File: config.mk
export PLATFORM = asap7
export DESIGN_NAME = sd_init_ctrl
export DESIGN_NICKNAME = d
export VERILOG_FILES = /design/src/rtl/sd_pkg.sv /design/src/rtl/sd_r1_rx.sv /design/src/rtl/sd_init_ctrl.sv
export SDC_FILE = /design/constraint.sdc
export NUM_CORES = 1
export LEC_CHECK = 0
export ABC_AREA = 1
export BUFFER_PORTS_ARGS = -buffer_cell BUFx2_ASAP7_75t_R
export CORE_AREA = 1 1 30.4 18.9
export CORNER = WC
export DETAILED_ROUTE_END_ITERATION = 10
export DIE_AREA = 0 0 31.4 19.9
export SYNTH_ARGS = -nofsm -noshare
export SYNTH_HDL_FRONTEND = slang
export SYNTH_SLANG_ARGS = --single-unit
File: constraint.sdc
# times in ps, capacitances in fF
create_clock -name clock -period 1300 [get_ports clock]
set_clock_uncertainty 10 [all_clocks]
set_input_delay 195 -clock clock [delete_from_list [all_inputs] [get_ports clock]]
set_output_delay 195 -clock clock [all_outputs]
set_load 2 [all_outputs]
File: src/rtl/sd_pkg.sv
// Shared constants and types for the SPI-mode SD init / read-command sequencer.
package sd_pkg;

  // Command indices as sent to the 48-bit serializer.
  localparam logic [5:0] CMD0_IDX   = 6'd0;
  localparam logic [5:0] CMD16_IDX  = 6'd16;
  localparam logic [5:0] CMD17_IDX  = 6'd17;
  localparam logic [5:0] CMD55_IDX  = 6'd55;
  localparam logic [5:0] ACMD41_IDX = 6'd41;

  // CMD16 argument: 512-byte block length.
  localparam logic [31:0] BLOCK_LEN = 32'd512;

  // R1 bit masks.
  localparam logic [7:0] R1_IDLE    = 8'h01;
  localparam logic [7:0] R1_ILLEGAL = 8'h04;

  // err_code values.
  localparam logic [2:0] ERR_NONE       = 3'd0;
  localparam logic [2:0] ERR_NO_RESP    = 3'd1;
  localparam logic [2:0] ERR_CMD0       = 3'd2;
  localparam logic [2:0] ERR_CMD55      = 3'd3;
  localparam logic [2:0] ERR_ACMD41_REJ = 3'd4;
  localparam logic [2:0] ERR_ACMD41_TMO = 3'd5;
  localparam logic [2:0] ERR_CMD16      = 3'd6;

  // Main sequencer states.
  typedef enum logic [3:0] {
    ST_IDLE       = 4'd0,
    ST_POWERUP    = 4'd1,
    ST_ISSUE      = 4'd2,
    ST_TX_WAIT    = 4'd3,
    ST_RESP_WAIT  = 4'd4,
    ST_RESP_SHIFT = 4'd5,
    ST_GAP        = 4'd6,
    ST_DECIDE     = 4'd7,
    ST_READY      = 4'd8,
    ST_ERROR      = 4'd9
  } sd_state_e;

  // Which command the sequencer is currently working on.
  typedef enum logic [2:0] {
    STEP_CMD0   = 3'd0,
    STEP_CMD55  = 3'd1,
    STEP_ACMD41 = 3'd2,
    STEP_CMD16  = 3'd3,
    STEP_CMD17  = 3'd4
  } sd_step_e;

  // R1 receiver states.
  typedef enum logic [1:0] {
    RX_IDLE   = 2'd0,
    RX_SEARCH = 2'd1,
    RX_SHIFT  = 2'd2
  } rx_state_e;

  // Map a step to the command index presented to the serializer.
  function automatic logic [5:0] step_index(input sd_step_e step);
    logic [5:0] idx;
    case (step)
      STEP_CMD0:   idx = CMD0_IDX;
      STEP_CMD55:  idx = CMD55_IDX;
      STEP_ACMD41: idx = ACMD41_IDX;
      STEP_CMD16:  idx = CMD16_IDX;
      STEP_CMD17:  idx = CMD17_IDX;
      default:     idx = CMD0_IDX;
    endcase
    return idx;
  endfunction

endpackage

File: src/rtl/sd_r1_rx.sv
// R1 receiver: after arm, hunts for the response start bit (a 0 on MISO) for
// up to NCR_MAX clocks, then shifts the remaining 7 bits MSB-first.
// found/valid/timeout are single-cycle strobes derived from the bit being
// sampled this clock, so the parent can act on the same edge.
module sd_r1_rx
  import sd_pkg::*;
#(
  parameter int NCR_MAX = 128
) (
  input  logic       clock,
  input  logic       reset,
  input  logic       arm,
  input  logic       sdin,
  output logic       found,
  output logic       valid,
  output logic       timeout,
  output logic [7:0] r1,
  output rx_state_e  rx_state
);

  localparam int CNT_W = $clog2(NCR_MAX + 1);

  rx_state_e        state_q, state_d;
  logic [CNT_W-1:0] ncr_cnt_q, ncr_cnt_d;
  logic [2:0]       bit_cnt_q, bit_cnt_d;
  logic [6:0]       shift_q, shift_d;

  // Next-state logic for the start-bit search and the 7-bit shift.
  always_comb begin
    state_d   = state_q;
    ncr_cnt_d = ncr_cnt_q;
    bit_cnt_d = bit_cnt_q;
    shift_d   = shift_q;
    found     = 1'b0;
    valid     = 1'b0;
    timeout   = 1'b0;
    r1        = {shift_q, sdin};
    case (state_q)
      RX_IDLE: begin
        if (arm) begin
          state_d   = RX_SEARCH;
          ncr_cnt_d = '0;
        end
      end
      RX_SEARCH: begin
        if (!sdin) begin
          // The start bit is R1 bit7 (always 0).
          found     = 1'b1;
          state_d   = RX_SHIFT;
          shift_d   = 7'd0;
          bit_cnt_d = '0;
        end else if (ncr_cnt_q == CNT_W'(NCR_MAX - 1)) begin
          timeout = 1'b1;
          state_d = RX_IDLE;
        end else begin
          ncr_cnt_d = ncr_cnt_q + CNT_W'(1);
        end
      end
      RX_SHIFT: begin
        shift_d   = {shift_q[5:0], sdin};
        bit_cnt_d = bit_cnt_q + 3'd1;
        if (bit_cnt_q == 3'd6) begin
          valid   = 1'b1;
          state_d = RX_IDLE;
        end
      end
      default: state_d = RX_IDLE;
    endcase
  end

  // Receiver state registers.
  always_ff @(posedge clock or posedge reset) begin
    if (reset) begin
      state_q   <= RX_IDLE;
      ncr_cnt_q <= '0;
      bit_cnt_q <= '0;
      shift_q   <= '0;
    end else begin
      state_q   <= state_d;
      ncr_cnt_q <= ncr_cnt_d;
      bit_cnt_q <= bit_cnt_d;
      shift_q   <= shift_d;
    end
  end

  assign rx_state = state_q;

endmodule

File: src/rtl/sd_init_ctrl.sv
// SPI-mode SD command sequencer: power-up clocks, CMD0, (CMD55, ACMD41)*,
// CMD16(512), then READY where CMD17 single-block read commands are issued
// on request. Only R1 responses are handled here.
//
// Serializer handshake: cmd_send is a 1-cycle load strobe with cmd_index and
// cmd_arg valid on that cycle (and held until the next load). The serializer
// keeps cmd_done high from the end of a frame until the edge after the next
// load, so cmd_done is ignored while cmd_send is high; the first cmd_done=1
// seen after that marks the end of the transmitted frame.
module sd_init_ctrl
  import sd_pkg::*;
#(
  parameter int INIT_CLKS    = 80,
  parameter int NCR_MAX      = 128,
  parameter int GAP_CLKS     = 8,
  parameter int CMD0_TRIES   = 8,
  parameter int ACMD41_TRIES = 1024
) (
  input  logic        clock,
  input  logic        reset,
  input  logic        start,
  input  logic        SDin,
  input  logic        cmd_done,
  output logic        cmd_send,
  output logic [5:0]  cmd_index,
  output logic [31:0] cmd_arg,
  output logic        cs_n,
  input  logic        rd_req,
  input  logic [31:0] rd_addr,
  output logic        rd_done,
  output logic        busy,
  output logic        ready,
  output logic        error,
  output logic [2:0]  err_code,
  output logic [7:0]  last_r1,
  output sd_state_e   dbg_state,
  output rx_state_e   dbg_rx_state
);

  sd_state_e   state_q, state_d;
  sd_step_e    step_q, step_d;
  logic [15:0] cnt_q, cnt_d;
  logic [15:0] cmd0_tries_q, cmd0_tries_d;
  logic [15:0] acmd41_tries_q, acmd41_tries_d;
  logic        cmd_send_q, cmd_send_d;
  logic [5:0]  cmd_index_q, cmd_index_d;
  logic [31:0] cmd_arg_q, cmd_arg_d;
  logic        cs_n_q, cs_n_d;
  logic        rd_done_q, rd_done_d;
  logic        busy_q, busy_d;
  logic        ready_q, ready_d;
  logic        error_q, error_d;
  logic [2:0]  err_code_q, err_code_d;
  logic [7:0]  last_r1_q, last_r1_d;
  logic [31:0] rd_addr_q, rd_addr_d;

  logic       rx_arm;
  logic       rx_found;
  logic       rx_valid;
  logic       rx_timeout;
  logic [7:0] rx_r1;

  sd_r1_rx #(
    .NCR_MAX (NCR_MAX)
  ) u_r1_rx (
    .clock    (clock),
    .reset    (reset),
    .arm      (rx_arm),
    .sdin     (SDin),
    .found    (rx_found),
    .valid    (rx_valid),
    .timeout  (rx_timeout),
    .r1       (rx_r1),
    .rx_state (dbg_rx_state)
  );

  // Sequencer next-state and registered-output logic.
  always_comb begin
    state_d        = state_q;
    step_d         = step_q;
    cnt_d          = cnt_q;
    cmd0_tries_d   = cmd0_tries_q;
    acmd41_tries_d = acmd41_tries_q;
    cmd_send_d     = 1'b0;
    cmd_index_d    = cmd_index_q;
    cmd_arg_d      = cmd_arg_q;
    cs_n_d         = cs_n_q;
    rd_done_d      = 1'b0;
    err_code_d     = err_code_q;
    last_r1_d      = last_r1_q;
    rd_addr_d      = rd_addr_q;
    rx_arm         = 1'b0;

    case (state_q)
      ST_IDLE, ST_READY, ST_ERROR: begin
        if (start) begin
          // start has priority over a coincident rd_req.
          state_d        = ST_POWERUP;
          cnt_d          = '0;
          cmd0_tries_d   = '0;
          acmd41_tries_d = '0;
          err_code_d     = ERR_NONE;
          cs_n_d         = 1'b1;
        end else if (state_q == ST_READY && rd_req) begin
          rd_addr_d = rd_addr;
          step_d    = STEP_CMD17;
          state_d   = ST_ISSUE;
        end
      end

      ST_POWERUP: begin
        if (cnt_q == 16'(INIT_CLKS - 1)) begin
          state_d = ST_ISSUE;
          step_d  = STEP_CMD0;
          cs_n_d  = 1'b0;
          cnt_d   = '0;
        end else begin
          cnt_d = cnt_q + 16'd1;
        end
      end

      ST_ISSUE: begin
        cmd_send_d  = 1'b1;
        cmd_index_d = step_index(step_q);
        case (step_q)
          STEP_CMD16: cmd_arg_d = BLOCK_LEN;
          STEP_CMD17: cmd_arg_d = rd_addr_q;
          default:    cmd_arg_d = 32'd0;
        endcase
        state_d = ST_TX_WAIT;
      end

      ST_TX_WAIT: begin
        // cmd_done during the load cycle belongs to the previous frame.
        if (!cmd_send_q && cmd_done) begin
          rx_arm  = 1'b1;
          state_d = ST_RESP_WAIT;
        end
      end

      ST_RESP_WAIT: begin
        if (rx_found) begin
          state_d = ST_RESP_SHIFT;
        end else if (rx_timeout) begin
          state_d    = ST_ERROR;
          err_code_d = ERR_NO_RESP;
          cs_n_d     = 1'b1;
        end
      end

      ST_RESP_SHIFT: begin
        if (rx_valid) begin
          last_r1_d = rx_r1;
          state_d   = ST_GAP;
          cnt_d     = '0;
        end
      end

      ST_GAP: begin
        if (cnt_q == 16'(GAP_CLKS - 1)) begin
          state_d = ST_DECIDE;
          cnt_d   = '0;
        end else begin
          cnt_d = cnt_q + 16'd1;
        end
      end

      ST_DECIDE: begin
        case (step_q)
          STEP_CMD0: begin
            if (last_r1_q == R1_IDLE) begin
              step_d  = STEP_CMD55;
              state_d = ST_ISSUE;
            end else if (cmd0_tries_q == 16'(CMD0_TRIES - 1)) begin
              state_d    = ST_ERROR;
              err_code_d = ERR_CMD0;
              cs_n_d     = 1'b1;
            end else begin
              cmd0_tries_d = cmd0_tries_q + 16'd1;
              state_d      = ST_ISSUE;
            end
          end
          STEP_CMD55: begin
            // Only the idle bit may be set in a CMD55 response.
            if ((last_r1_q & ~R1_IDLE) == 8'h00) begin
              step_d  = STEP_ACMD41;
              state_d = ST_ISSUE;
            end else begin
              state_d    = ST_ERROR;
              err_code_d = ERR_CMD55;
              cs_n_d     = 1'b1;
            end
          end
          STEP_ACMD41: begin
            if (last_r1_q == 8'h00) begin
              step_d  = STEP_CMD16;
              state_d = ST_ISSUE;
            end else if (last_r1_q == R1_IDLE) begin
              if (acmd41_tries_q == 16'(ACMD41_TRIES - 1)) begin
                state_d    = ST_ERROR;
                err_code_d = ERR_ACMD41_TMO;
                cs_n_d     = 1'b1;
              end else begin
                acmd41_tries_d = acmd41_tries_q + 16'd1;
                step_d         = STEP_CMD55;
                state_d        = ST_ISSUE;
              end
            end else begin
              state_d    = ST_ERROR;
              err_code_d = ERR_ACMD41_REJ;
              cs_n_d     = 1'b1;
            end
          end
          STEP_CMD16: begin
            if (last_r1_q == 8'h00) begin
              state_d = ST_READY;
            end else begin
              state_d    = ST_ERROR;
              err_code_d = ERR_CMD16;
              cs_n_d     = 1'b1;
            end
          end
          STEP_CMD17: begin
            // Any R1 completes the read command; the caller checks last_r1.
            rd_done_d = 1'b1;
            state_d   = ST_READY;
          end
          default: state_d = ST_IDLE;
        endcase
      end

      default: state_d = ST_IDLE;
    endcase

    busy_d  = !(state_d == ST_IDLE || state_d == ST_READY || state_d == ST_ERROR);
    ready_d = (state_d == ST_READY);
    error_d = (state_d == ST_ERROR);
  end

  // Sequencer state and output registers.
  always_ff @(posedge clock or posedge reset) begin
    if (reset) begin
      state_q        <= ST_IDLE;
      step_q         <= STEP_CMD0;
      cnt_q          <= '0;
      cmd0_tries_q   <= '0;
      acmd41_tries_q <= '0;
      cmd_send_q     <= 1'b0;
      cmd_index_q    <= '0;
      cmd_arg_q      <= '0;
      cs_n_q         <= 1'b1;
      rd_done_q      <= 1'b0;
      busy_q         <= 1'b0;
      ready_q        <= 1'b0;
      error_q        <= 1'b0;
      err_code_q     <= ERR_NONE;
      last_r1_q      <= 8'hFF;
      rd_addr_q      <= '0;
    end else begin
      state_q        <= state_d;
      step_q         <= step_d;
      cnt_q          <= cnt_d;
      cmd0_tries_q   <= cmd0_tries_d;
      acmd41_tries_q <= acmd41_tries_d;
      cmd_send_q     <= cmd_send_d;
      cmd_index_q    <= cmd_index_d;
      cmd_arg_q      <= cmd_arg_d;
      cs_n_q         <= cs_n_d;
      rd_done_q      <= rd_done_d;
      busy_q         <= busy_d;
      ready_q        <= ready_d;
      error_q        <= error_d;
      err_code_q     <= err_code_d;
      last_r1_q      <= last_r1_d;
      rd_addr_q      <= rd_addr_d;
    end
  end

  assign cmd_send  = cmd_send_q;
  assign cmd_index = cmd_index_q;
  assign cmd_arg   = cmd_arg_q;
  assign cs_n      = cs_n_q;
  assign rd_done   = rd_done_q;
  assign busy      = busy_q;
  assign ready     = ready_q;
  assign error     = error_q;
  assign err_code  = err_code_q;
  assign last_r1   = last_r1_q;
  assign dbg_state = state_q;

endmodule

File: asap7_excerpts/config.mk
# Excerpt of asap7/config.mk
# A value set with ?= is a default, which the design's own settings replace.
export DONT_USE_CELLS          = *x1p*_ASAP7* *xp*_ASAP7*
export DONT_USE_CELLS          += SDF* ICG*
export IO_PLACER_H             ?= M4
export IO_PLACER_V             ?= M5
export PLACE_DENSITY ?= 0.60
export MIN_ROUTING_LAYER       ?= M2
export MIN_CLK_ROUTING_LAYER   ?= M4
export MAX_ROUTING_LAYER       ?= M7
File: asap7_excerpts/tech.lef
# Excerpt of asap7/lef/asap7_tech_1x_201209.lef
LAYER M1
  TYPE ROUTING ;
  DIRECTION VERTICAL ;
  PITCH 0.036 ;
  WIDTH 0.018 ;
END M1
LAYER M2
  TYPE ROUTING ;
  DIRECTION HORIZONTAL ;
  WIDTH 0.018 ;
  PITCH 0.045 0.036 ;
END M2
LAYER M3
  TYPE ROUTING ;
  DIRECTION VERTICAL ;
  PITCH 0.036 ;
  WIDTH 0.018 ;
END M3
LAYER M4
  TYPE ROUTING ;
  DIRECTION HORIZONTAL ;
  PITCH 0.048 ;
  WIDTH 0.024 ;
END M4
LAYER M5
  TYPE ROUTING ;
  DIRECTION VERTICAL ;
  PITCH 0.048 ;
  WIDTH 0.024 ;
END M5
LAYER M6
  TYPE ROUTING ;
  DIRECTION HORIZONTAL ;
  PITCH 0.064 ;
  WIDTH 0.032 ;
END M6
LAYER M7
  TYPE ROUTING ;
  DIRECTION VERTICAL ;
  PITCH 0.064 ;
  WIDTH 0.032 ;
  TYPE ROUTING ;
  DIRECTION VERTICAL ;
END M7
# Excerpt of asap7/lef/asap7sc7p5t_28_R_1x_220121a.lef
SITE asap7sc7p5t
  CLASS CORE ;
  SIZE 0.054 BY 0.270 ;
END asap7sc7p5t
File: asap7_excerpts/setRC.tcl
# Excerpt of asap7/setRC.tcl
# Resistance in kohm and capacitance in fF, per um of wire. Final timing uses extracted values instead.
set_layer_rc -layer M2 -resistance 4.62311E-02 -capacitance 1.84542E-01
set_layer_rc -layer M3 -resistance 3.63251E-02 -capacitance 1.53955E-01
set_layer_rc -layer M4 -resistance 2.03083E-02 -capacitance 1.89434E-01
set_layer_rc -layer M5 -resistance 1.93005E-02 -capacitance 1.71593E-01
set_layer_rc -layer M6 -resistance 1.18619E-02 -capacitance 1.76146E-01
set_layer_rc -layer M7 -resistance 1.25311E-02 -capacitance 1.47030E-01
set_wire_rc -signal -resistance 3.23151E-02 -capacitance 1.73323E-01
set_wire_rc -clock -resistance 5.13971E-02 -capacitance 1.44549E-01
File: asap7_excerpts/cells.lib
/* An excerpt, not the whole library; the values are those that the flow read. It holds, for a
   selection of cell families, the type with the most instances after synthesis of the first run.
   Some cells of the worst setup path after synthesis of the first run are included. Some of that
   path's arcs have their delay table, with only the index points near the path's slews and loads.
   Where several tables fit an arc's edges, the slowest sets its delay; tables that set no delay on
   this path are left out. Further tables are examples, with their first few index points only.
   Units and nominal conditions, the same in each file, are given once. Everything else is left out.
   */
/* asap7/lib/NLDM/asap7sc7p5t_INVBUF_RVT_SS_nldm_220122.lib.gz */
library (asap7sc7p5t_INVBUF_RVT_SS_nldm_211120) {
  delay_model : table_lookup;
  capacitive_load_unit (1,ff);
  leakage_power_unit : "1pW";
  time_unit : "1ps";
  voltage_unit : "1V";
  input_threshold_pct_fall : 50;
  input_threshold_pct_rise : 50;
  nom_temperature : 100;
  nom_voltage : 0.63;
  output_threshold_pct_fall : 50;
  output_threshold_pct_rise : 50;
  slew_lower_threshold_pct_fall : 10;
  slew_lower_threshold_pct_rise : 10;
  slew_upper_threshold_pct_fall : 90;
  slew_upper_threshold_pct_rise : 90;
  operating_conditions (PVT_0P63V_100C) {
    process : 1;
    temperature : 100;
    voltage : 0.63;
  }
  lu_table_template (delay_template_7x7_x1) {
    variable_1 : input_net_transition;
    variable_2 : total_output_net_capacitance;
  }
  cell (BUFx2_ASAP7_75t_R) {
    area : 0.0729;
    pin (Y) {
      direction : output;
      function : "A";
      timing () {
        related_pin : "A";
        timing_sense : positive_unate;
        timing_type : combinational;
        cell_fall (delay_template_7x7_x1) {
          index_1 ("20, 40, 80");
          index_2 ("2.88, 5.76, 11.52");
          values ( \
            "37.607, 45.5072, 60.0092", \
            "44.6455, 52.5143, 66.8659", \
            "56.051, 64.2226, 78.8034" \
          );
        }
      }
    }
    pin (A) {
      direction : input;
      capacitance : 0.5065;
    }
  }
  cell (INVx1_ASAP7_75t_R) {
    area : 0.04374;
    leakage_power () {
      value : 707.158;
    }
    pin (Y) {
      direction : output;
      function : "!A";
    }
    pin (A) {
      direction : input;
      capacitance : 0.578766;
    }
  }
}
/* asap7/lib/NLDM/asap7sc7p5t_OA_RVT_SS_nldm_211120.lib.gz */
library (asap7sc7p5t_OA_RVT_SS_nldm_211120) {
  lu_table_template (delay_template_7x7_x1) {
    variable_1 : input_net_transition;
    variable_2 : total_output_net_capacitance;
  }
  cell (OA21x2_ASAP7_75t_R) {
    area : 0.10206;
    pin (Y) {
      direction : output;
      function : "(A1 * B) + (A2 * B)";
      timing () {
        related_pin : "B";
        timing_sense : positive_unate;
        timing_type : combinational;
        when : "(A1 * !A2)";
        cell_rise (delay_template_7x7_x1) {
          index_1 ("10, 20, 40, 80");
          index_2 ("1.44, 2.88, 5.76");
          values ( \
            "32.7354, 38.5181, 48.6489", \
            "35.238, 41.0318, 51.1656", \
            "40.1875, 45.9779, 56.11", \
            "48.4416, 54.4008, 64.7197" \
          );
        }
      }
    }
    pin (A1) {
      direction : input;
      capacitance : 0.513005;
    }
    pin (A2) {
      direction : input;
      capacitance : 0.542924;
    }
    pin (B) {
      direction : input;
      capacitance : 0.531608;
    }
  }
}
/* asap7/lib/NLDM/asap7sc7p5t_SEQ_RVT_SS_nldm_220123.lib */
library (asap7sc7p5t_SEQ_RVT_SS_nldm_220123) {
  power_lut_template (passive_power_template_7x1) {
    variable_1 : input_transition_time;
  }
  cell (DFFASRHQNx1_ASAP7_75t_R) {
    area : 0.37908;
    leakage_power () {
      value : 4004.39;
    }
    pin (QN) {
      direction : output;
      function : "IQN";
    }
    pin (CLK) {
      direction : input;
      capacitance : 0.433982;
      internal_power () {
        when : "(!D * !RESETN * !SETN * !QN)";
        rise_power (passive_power_template_7x1) {
          index_1 ("5, 10, 20");
          values ( \
            "0.212268, 0.210696, 0.208206" \
          );
        }
      }
    }
    pin (D) {
      direction : input;
      capacitance : 0.527811;
    }
    pin (RESETN) {
      direction : input;
      capacitance : 0.704025;
    }
    pin (SETN) {
      direction : input;
      capacitance : 1.02641;
    }
    ff (IQN,IQNN) {
      clear : "!SETN";
      clocked_on : "CLK";
      next_state : "!D";
      preset : "!RESETN";
    }
  }
}
/* asap7/lib/NLDM/asap7sc7p5t_SIMPLE_RVT_SS_nldm_211120.lib.gz */
library (asap7sc7p5t_SIMPLE_RVT_SS_nldm_211120) {
  lu_table_template (delay_template_7x7_x1) {
    variable_1 : input_net_transition;
    variable_2 : total_output_net_capacitance;
  }
  power_lut_template (power_template_7x7_x1) {
    variable_1 : input_transition_time;
    variable_2 : total_output_net_capacitance;
  }
  cell (NAND2x1_ASAP7_75t_R) {
    area : 0.08748;
    leakage_power () {
      value : 1019.9;
    }
    pin (Y) {
      direction : output;
      function : "(!A) + (!B)";
      timing () {
        related_pin : "B";
        timing_sense : negative_unate;
        timing_type : combinational;
        cell_fall (delay_template_7x7_x1) {
          index_1 ("5, 10");
          index_2 ("0.72, 1.44");
          values ( \
            "9.04854, 12.295", \
            "10.6959, 13.9157" \
          );
        }
      }
      internal_power () {
        related_pin : "B";
        rise_power (power_template_7x7_x1) {
          index_1 ("5, 10");
          index_2 ("0.72, 1.44, 2.88");
          values ( \
            "0.154834, 0.159677, 0.1632", \
            "0.148475, 0.154539, 0.158739" \
          );
        }
      }
    }
    pin (A) {
      direction : input;
      capacitance : 0.924899;
    }
    pin (B) {
      direction : input;
      capacitance : 0.924444;
    }
  }
  cell (OR4x1_ASAP7_75t_R) {
    area : 0.10206;
    pin (Y) {
      direction : output;
      function : "(A) + (B) + (C) + (D)";
      timing () {
        related_pin : "B";
        timing_sense : positive_unate;
        timing_type : combinational;
        cell_fall (delay_template_7x7_x1) {
          index_1 ("20, 40");
          index_2 ("2.88, 5.76");
          values ( \
            "72.6589, 89.3761", \
            "76.6712, 93.4106" \
          );
        }
      }
    }
    pin (A) {
      direction : input;
      capacitance : 0.553988;
    }
    pin (B) {
      direction : input;
      capacitance : 0.50988;
    }
    pin (C) {
      direction : input;
      capacitance : 0.505853;
    }
    pin (D) {
      direction : input;
      capacitance : 0.524946;
    }
  }
}
* Use of the excerpt's cells after synthesis of the first run
Cells by type:
- DFFASRHQNx1 | number 161, area 61.032 µm²
- INVx1 | number 134, area 5.861 µm²
- NAND2x1 | number 102, area 8.923 µm²
- OA21x2 | number 52, area 5.307 µm²
- BUFx2 | number 32, area 2.333 µm²
- OR4x1 | number 5, area 0.510 µm²
- types not in the excerpt (26) | number 425, area 44.411 µm²
- all cells | number 911, area 128.377 µm²

* Slew, load and delay along the worst setup path after synthesis of the first run
No wires, ideal clock.
Start of the path: kind input -> register, input arrival 195.0 ps
Arc by arc:
- NAND2x1 | arc B -> Y, edge in and out rise -> fall, input transition 0.0 ps, load capacitance 0.99 fF, cell delay 8.6 ps
- OR4x1 | arc B -> Y, edge in and out fall -> fall, input transition 24.7 ps, load capacitance 3.11 fF, cell delay 75.0 ps
- BUFx2 | arc A -> Y, edge in and out fall -> fall, input transition 47.5 ps, load capacitance 7.15 fF, cell delay 58.2 ps
- BUFx2 | arc A -> Y, edge in and out fall -> fall, input transition 42.7 ps, load capacitance 9.24 fF, cell delay 62.0 ps
- NAND2x1 | arc B -> Y, edge in and out fall -> rise, input transition 52.5 ps, load capacitance 0.53 fF, cell delay 23.7 ps
- OA21x2 | arc B -> Y, edge in and out rise -> rise, input transition 26.7 ps, load capacitance 0.53 fF, cell delay 33.2 ps
End of the path: arrival 455.7 ps, required time 1255.9 ps, slack 800.2 ps

==> key figures, run 1 <==
Power
  • Max IR drop VDD: 0.00116 V
  • Lkg Pwr: 1740 nW
  • Power Dens Cells: 2020 nW/µm²

STA
  • Final cycle utilization of the critical path: 0.487
  • RSZ-0062 raised after global routing: false
  • Setup TNS Final: 0 ps
  • Worst Tran Pin Value: 262 ps
  • Final Max Tran Viols: 0
  • Hold Violations, Final: 0
  • Minimum clock period: 633 ps
  • Endpoints failing setup: 0
  • Fmax: 1580 MHz
  • Slew headroom: 0.183

Place
  • Final GP Congestion: 0.560
  • DP Cell Count: 1,303
  • DP HPWL: 1.93 mm
  • IO buf count: 98

Synth
  • Synthesized-area fraction occupied by adder cells: 0
  • Yosys warns: 1
  • XOR/XNOR Fraction of Synth Area: 0.0150
  • Synth Flop Type: DFFASRHQNx1
  • Synth area leader: DFFASRHQNx1
  • Largest family of logic cells by synthesized area: simple AND/OR/NAND/NOR gates
  • Simple-gate share of the synthesized area: 0.258
  • Synth Cell Area: 128 µm²
  • Syn Inst Count: 911
  • Count leader, synth: DFFASRHQNx1
  • Top cells by area, synth: DFFASRHQNx1 48%, NAND2x1 7.0%, OAI21x1 6.2%, NOR2x1 5.7%, INVx1 4.6%
  • Seq cells post-synth: 161
  • Register area share after synthesis: 0.475
  • Synth top area share: 0.475
  • Number of library cell types mapped by synthesis: 32
  • Top post-synthesis cells by count: 161 x DFFASRHQNx1, 134 x INVx1, 102 x NAND2x1
  • Asr flop ratio synth: 1.00
  • Syn avg cell area: 0.141 µm²
  • Compound-Gate Fraction of Synth Area: 0.176

Worst setup path
  • CP max stage cell: DFFASRHQNx1
  • Crit path capture type: flop
  • Crit path kind: flop to flop
  • Max FO, Critical Path: 19
  • R2R setup slack: 667 ps
  • CP cell instances: NOR2x2 -> INVx2 -> NOR2x2 -> AND2x2 -> AO21x1 -> AND2x4 -> XOR2x2 -> NOR2x1
  • Cells on worst reg2reg path: 8
  • Most used cell, CP: NOR2x2
  • Worst endpoint required time: 1368 ps
  • CP Data Arrival Time: 701 ps
  • Worst setup SP type: flop
  • Max incr delay on CP: 141 ps

Floorplanning
  • Core area: 523 µm²
  • Die Y-Extent: 19.9 µm
  • Die area: 625 µm²
  • IO Count: 99
  • Rows: 66
  • DIE WIDTH: 31.4 µm
  • Starting density of the core: 0.246

Drt
  • TritonRoute pass-1 iters: 4
  • Initial DRC count: 201
  • Vias: 8,625
  • Final ANT Viol Nets: 0
  • Vias/cell: 6.46
  • Detailed Route WL: 2.61 mm
  • # DRC: 0
  • Post-DR wirelength/cell: 1.96 µm

CTS
  • Cts hold-fix bufs: 0
  • Reg clk slew, reported paths: 20 ps
  • CTS tree: done
  • Htree depth: 4
  • Post-cts resize count: 0
  • CTS Buffer Depth: 2
  • Post-CTS Setup Bufs: 0
  • CTS Buf Count: 17
  • CTS sink count: 161
  • Clock root buffer: BUFx8
  • Clock Latency Late Sink: 115 ps

Cells and area
  • Final design utilization: 0.292
  • Nets: 1,194
  • Non-Filler Instances: 1,335
  • ANT cells: 0
  • Fillers: 2,385
  • Area Growth Syn to Fin: 18.8%
  • Share of cells above drive strength 1: 0.231

Global route
  • Largest net degree at the start of global routing: 76
  • Global-route wire length before repair: 4.09 mm
  • Gr usage total: 0.0516
  • Grt ovf: 0
  • Vias in the first global route: 7,826

Worst hold path
  • WHS Path Cells: 1
  • Hold Path Class: flop to flop

Flow run
  • Max cap viols: 0

Status
  • Outcome: complete, no violations
[where the power goes]
group | leakage (nW) | switching, mW | internal [mW]
clock network | 151 | 0.0508 | 0.0844
logic | 1240 | 0.0436 | 0.0274
registers | 350 | 0.0103 | 0.0899
total | 1740 | 0.105 | 0.202
[worst paths after layout]
| check | endpoint | from |
|---|---|---|
| worst max register to register | cmd0_tries_q[4] | dbg_state[0] |
| min in group asynchronous | cnt_q[10] | reset |
| worst max-delay path | cmd0_tries_q[4] | dbg_state[0] |
| max in group asynchronous | cs_n | reset |
| worst min-delay path | cmd_arg[10] | cmd_arg[10] |
| worst min register to register | cmd_arg[10] | cmd_arg[10] |
[sequential cells by signal (all words and copies together) (netlist names), 2 cells and up]
| signal | count |
|---|---|
| step_q | 3 |
| cnt_q | 16 |
| rd_addr_q | 32 |
| cmd_index | 5 |
| u_r1_rx.rx_state | 2 |
| last_r1 | 8 |
| acmd41_tries_q | 16 |
| u_r1_rx.ncr_cnt_q | 8 |
| u_r1_rx.shift_q | 7 |
| dbg_state | 4 |
| cmd_arg | 32 |
| err_code | 3 |
| cmd0_tries_q | 16 |
| u_r1_rx.bit_cnt_q | 3 |
[cells in the final DEF, fill, tap and decap left out, types with 19 or more instances in the layout]
cell type    Yosys  routed
AO21x1          34      34
NAND2x1        102     102
TIEHIx1          1     161
AOI21x1         19      19
DFFASRHQNx1    161     161
INVx1          134     132
AND3x1          31      31
BUFx2           32     101
OA21x2          52      52
OAI21x1         68      68
OR3x1           45      45
AND2x2          33      33
NOR2x1          83      83
[worst max-delay path, delay by kind of cell, from the launching register on]
family / cells / cell delay [ps]
AOI/OAI and AO/OA: 1 / 113
xor gates and xnor gates: 1 / 46
and+or+nand+nor: 5 / 252
buffers and inverters: 1 / 25
DFF: 1 / 141
[layout make-up]
type                       count  area, µm²  share of cell area
timing repair buffer         103       7.65              0.0502
tie                          161       7.04              0.0462
clock buffer                  24       6.42              0.0421
sequential                   161       61.0               0.400
multi-input combinational    564       57.7               0.378
inverter                     148       6.78              0.0445
clock inverter                 8       1.01             0.00660
tap                          166       4.84              0.0317
[stage by stage]
stage	area, µm²	hold WS [ps]	worst slack (ps)	power [mW]
detailed placement	145	72.2	674	0.174
CTS	152	72.6	662	0.310
global placement	145	71.8	680	0.174
floorplan	135	69.1	95.2	0.166
finish	152	71.8	667	0.308
global route	152	74.6	646	0.320
[cell families after synthesis]
group                  after synthesis
flip-flops                         161
other                                1
XOR/XNOR                            12
AO/OA/AOI/OAI                      205
buffers and inverters              185
AND/OR/NAND/NOR                    347
[layer usage]
metal	wire (µm)	track usage	up-vias	part of all wire
M1	-	-	3257	-
M2	1090	0.124	4832	0.42
M3	1220	0.0940	429	0.47
M4	196	0.0168	107	0.075
M5	114	0.0196	0	0.044
M6	0	0	0	0
M7	0	0	-	0
Power figures use the tool's default switching activity.
==> run 2, diff against run 1 <==
Clock period 1300 ps to 660 ps, I/O delays scaled along.
==> key figures, run 2 (synthesis results as in run 1) <==
Status
  • Outcome: complete, no violations

Floorplanning
  • IO Count: 99
  • Rows: 66
  • Core area: 523 µm²
  • DIE WIDTH: 31.4 µm
  • Die area: 625 µm²
  • Die Y-Extent: 19.9 µm
  • Starting density of the core: 0.246

STA
  • RSZ-0062 raised after global routing: false
  • Worst hold slack: 1.18 ps
  • Hold Violations, Final: 0
  • Fin worst setup slack: 92.0 ps
  • Endpoints failing setup: 0
  • Minimum clock period: 568 ps
  • Fmax: 1760 MHz
  • Final Max Tran Viols: 0
  • Setup TNS Final: 0 ps
  • Slew headroom: 0.209
  • Final cycle utilization of the critical path: 0.861
  • Worst Tran Pin Value: 253 ps

Drt
  • Wire length on M4: 167 µm
  • Vias/cell: 6.54
  • Final ANT Viol Nets: 0
  • Vias: 8,795
  • Initial DRC count: 206
  • Routed M3 length: 1.26 mm
  • # DRC: 0
  • TritonRoute pass-1 iters: 3
  • Detailed Route WL: 2.67 mm
  • M2 wire length: 1.14 mm
  • Post-DR wirelength/cell: 1.99 µm

CTS
  • Htree depth: 4
  • Clock root buffer: BUFx8
  • Reg clk slew, reported paths: 20 ps
  • CTS tree: done
  • CTS sink count: 161
  • Post-cts resize count: 0
  • CTS Buffer Depth: 2
  • Clock Latency Late Sink: 115 ps
  • CTS Buf Count: 17

Worst setup path
  • Max FO, Critical Path: 16
  • Worst r2r src: acmd41_tries_q[0]
  • Critical path's top delay family: simple AND/OR/NAND/NOR gates
  • CP max stage cell: DFFASRHQNx1
  • Worst r2r dst: acmd41_tries_q[4]
  • Crit path capture type: flop
  • Worst endpoint required time: 730 ps
  • CP cell instances: NOR2x1 -> NAND2x1 -> NOR2x1 -> AND2x2 -> NOR2x2 -> NOR2x2 -> INVx2 -> AO21x1 -> AND3x1
  • Crit path launch: acmd41_tries_q[0]
  • WP buf/inv: 1
  • CP Data Arrival Time: 638 ps
  • R2R setup slack: 92 ps
  • Crit path kind: flop to flop
  • Max incr delay on CP: 117 ps
  • Worst setup SP type: flop
  • Cells on worst reg2reg path: 9

Cells and area
  • Most frequent cells in the layout: 161 x DFFASRHQNx1, 161 x TIEHIx1, 132 x INVx1
  • Fillers: 2,333
  • ANT cells: 0
  • Area Growth Syn to Fin: 19.2%
  • Nets: 1,203
  • Non-Filler Instances: 1,344
  • Share of cells above drive strength 1: 0.237

Global route
  • Grt ovf: 0
  • Vias in the first global route: 8,058
  • Largest net degree at the start of global routing: 70
  • Gr usage total: 0.0532
  • Global-route wire length before repair: 4.21 mm

Place
  • DP Cell Count: 1,310
  • Post-Place Worst Slack: 99.0 ps
  • IO buf count: 98
  • DP HPWL: 1.99 mm
  • Final GP Congestion: 0.548

Power
  • Power Dens Cells: 3920 nW/µm²
  • Max IR drop VDD: 0.00216 V
  • Lkg Pwr: 1750 nW

Worst hold path
  • Hold Path Class: input pin to async pin

Flow run
  • Max cap viols: 0
run 2: cell count changes in the layout (fill, tap and decap cells not counted), sizes merged:
cell  previous run  this run
BUF            127       132
INV            155       159
run 2: cell type report:
class / instances / area, µm² / area share
tap: 166 / 4.84 / 0.0316
tie: 161 / 7.04 / 0.0460
sequential: 161 / 61.0 / 0.399
multi-input combinational: 564 / 57.7 / 0.377
timing repair buffer: 112 / 8.40 / 0.0549
clock buffer: 20 / 5.76 / 0.0376
inverter: 148 / 6.81 / 0.0445
clock inverter: 12 / 1.43 / 0.00934
run 2: worst max path at each step:
stage / end / depth (start not counted) / slack, ps
2_1_floorplan: cs_n / 1 / 50
3_5_place_dp: step_q[2] / 10 / 99
3_3_place_gp: step_q[2] / 10 / 105
6_report: acmd41_tries_q[4] / 9 / 92
5_1_grt: acmd41_tries_q[4] / 9 / 70
4_1_cts: step_q[2] / 10 / 91
run 2: power breakdown:
part           switching, mW  internal [mW]
combinational         0.0867         0.0548
clock                  0.105          0.154
sequential            0.0203          0.177
total                  0.212          0.386
run 2: what timing repair did:
item	CTS	global route
setup buffers	0	0
hold buffers	0	2
setup endpoints to repair	0	0
endpoints found under the hold margin	0	2
run 2: layer usage:
layer	global-route usage	share of wire	vias up
M7	0	0	-
M6	0	0	0
M5	0.0163	0.039	0
M4	0.0163	0.063	112
M3	0.102	0.47	396
M2	0.126	0.43	5012
M1	-	-	3275
run 2: stage by stage:
stage	total power [mW]	cell area, µm²	utilization
after floorplan	0.324	135	-
after global placement	0.341	146	0.279
after detailed placement	0.343	146	0.279
after CTS	0.604	153	0.293
after global routing	0.622	153	0.293
final	0.600	153	0.293
run 2: worst reg2reg max path, stage by stage (launching register included):
cell         delay, ps
DFFASRHQNx1        117
NOR2x1              43
NAND2x1             39
NOR2x1              51
AND2x2              58
NOR2x2              28
NOR2x2              53
INVx2               60
AO21x1              39
AND3x1              36
==> run 3, diff against run 2 <==
Settings changed: BUFFER_PORTS_ARGS -buffer_cell BUFx2_ASAP7_75t_R to not set, DONT_BUFFER_PORTS set to 1.
Clock period 660 ps to 520 ps, I/O delays scaled along.
==> key figures, run 3 (synthesis results as in run 1) <==
CTS
  • CTS Buf Count: 17
  • Clock root buffer: BUFx8
  • CTS sink count: 161
  • Htree depth: 4
  • Reg clk slew, reported paths: 19 ps
  • CTS tree: done
  • CTS Buffer Depth: 2
  • Clock Latency Late Sink: 119 ps

STA
  • Hold Violations, Final: 0
  • Setup TNS Final: 0 ps
  • RSZ-0062 raised after global routing: false
  • Fin worst setup slack: 13.1 ps
  • Final Max Tran Viols: 0
  • Slew headroom: 0.534
  • Worst Tran Pin Value: 149 ps
  • Endpoints failing setup: 0
  • Fmax: 1970 MHz
  • Final cycle utilization of the critical path: 0.975
  • Minimum clock period: 507 ps

Worst setup path
  • Crit path launch: dbg_state[1]
  • Crit path capture type: flop
  • R2R setup slack: 13 ps
  • Critical path endpoint: cnt_q[1]
  • CP Data Arrival Time: 577 ps
  • Worst endpoint required time: 590 ps
  • Worst r2r src: dbg_state[1]
  • Crit path kind: flop to flop
  • Max FO, Critical Path: 10
  • Worst setup SP type: flop
  • Worst r2r dst: cnt_q[1]
  • Cells on worst reg2reg path: 10

Global route
  • Largest net degree at the start of global routing: 51
  • Grt ovf: 0
  • Global-route wire length before repair: 4.23 mm
  • Vias in the first global route: 8,193
  • Gr usage total: 0.0535

Floorplanning
  • Die area: 625 µm²
  • Die Y-Extent: 19.9 µm
  • Rows: 66
  • DIE WIDTH: 31.4 µm
  • Starting density of the core: 0.246
  • IO Count: 99
  • Core area: 523 µm²

Cells and area
  • Share of cells above drive strength 1: 0.248
  • Fillers: 2,334
  • Most frequent cells in the layout: 161 x DFFASRHQNx1, 161 x TIEHIx1, 132 x INVx1
  • Area Growth Syn to Fin: 20.4%
  • ANT cells: 0
  • Final design utilization: 0.296
  • Nets: 1,221

Power
  • Power Dens Cells: 5010 nW/µm²
  • Total power: 0.775 mW
  • Max IR drop VDD: 0.00280 V
  • Lkg Pwr: 1770 nW

Drt
  • Final ANT Viol Nets: 0
  • TritonRoute pass-1 iters: 4
  • Post-DR wirelength/cell: 1.98 µm
  • Initial DRC count: 167
  • Vias/cell: 6.48
  • # DRC: 0
  • Vias: 8,817
  • Detailed Route WL: 2.70 mm

Worst hold path
  • Hold Path Class: input pin to flop
  • WHS Path Cells: 3

Flow run
  • Max cap viols: 0

Place
  • IO buf count: 0
  • Final GP Congestion: 0.580
  • DP HPWL: 2.00 mm
  • Post-Place Worst Slack: 16.4 ps

Status
  • Outcome: complete, no violations
-- run 3: timing repair --
action / CTS / global route
setup buffers: 0 / 4
endpoints found under the hold margin: 92 / 0
setup endpoints to repair: 0 / 17
hold buffers: 71 / 0
-- run 3: metal layers --
metal | wire length, µm | share of wire | vias up | global-route usage
M2 | 1130 | 0.42 | 4980 | 0.126
M4 | 176 | 0.065 | 111 | 0.0161
M5 | 91 | 0.034 | 0 | 0.0153
M6 | 0 | 0 | 0 | 0
M7 | 0 | 0 | - | 0
M1 | - | - | 3310 | -
M3 | 1300 | 0.48 | 416 | 0.104
-- run 3: worst min path at each step --
stage	from	end	slack, ps
6_report	start	acmd41_tries_q[5]	7
5_1_grt	start	acmd41_tries_q[5]	3
4_1_cts	start	acmd41_tries_q[5]	2
3_5_place_dp	reset	cnt_q[14]	66
3_3_place_gp	reset	cnt_q[14]	64
2_1_floorplan	cmd_arg[30]	cmd_arg[30]	69
-- run 3: layout make-up --
cell class / instances / area, µm² / share of cell area
Clock buffer: 22 / 6.20 / 0.0401
Clock inverter: 9 / 0.860 / 0.00556
Inverter: 148 / 6.84 / 0.0442
Multi-Input combinational cell: 564 / 57.7 / 0.373
Sequential cell: 161 / 61.0 / 0.395
Tap cell: 166 / 4.84 / 0.0313
Tie cell: 161 / 7.04 / 0.0456
Timing Repair Buffer: 130 / 10.1 / 0.0652
-- run 3: critical path, cell delays in order, from the launching register on --
cell and delay (ps):
DFFASRHQNx1 121, INVx2 32, NAND2x1 27, NOR2x1 36
NOR2x1 31, AO21x1 40, NOR2x1 30, BUFx4f 50
INVx3 29, OA21x2 42, NOR2x1 17
-- run 3: where the power goes --
| group | switching (mW) | internal [mW] |
|---|---|---|
| logic | 0.119 | 0.0768 |
| clock network | 0.128 | 0.206 |
| registers | 0.0193 | 0.225 |
| total | 0.266 | 0.508 |
-- run 3: metrics by stage --
stage / hold WS [ps] / cells / instance area, µm²
3_3_place_gp: 64.4 / 1255 / 142
5_1_grt: 3.16 / 1361 / 155
6_report: 6.80 / 1361 / 155
3_5_place_dp: 66.0 / 1255 / 142
4_1_cts: 2.18 / 1357 / 154
2_1_floorplan: 69.1 / 1071 / 135
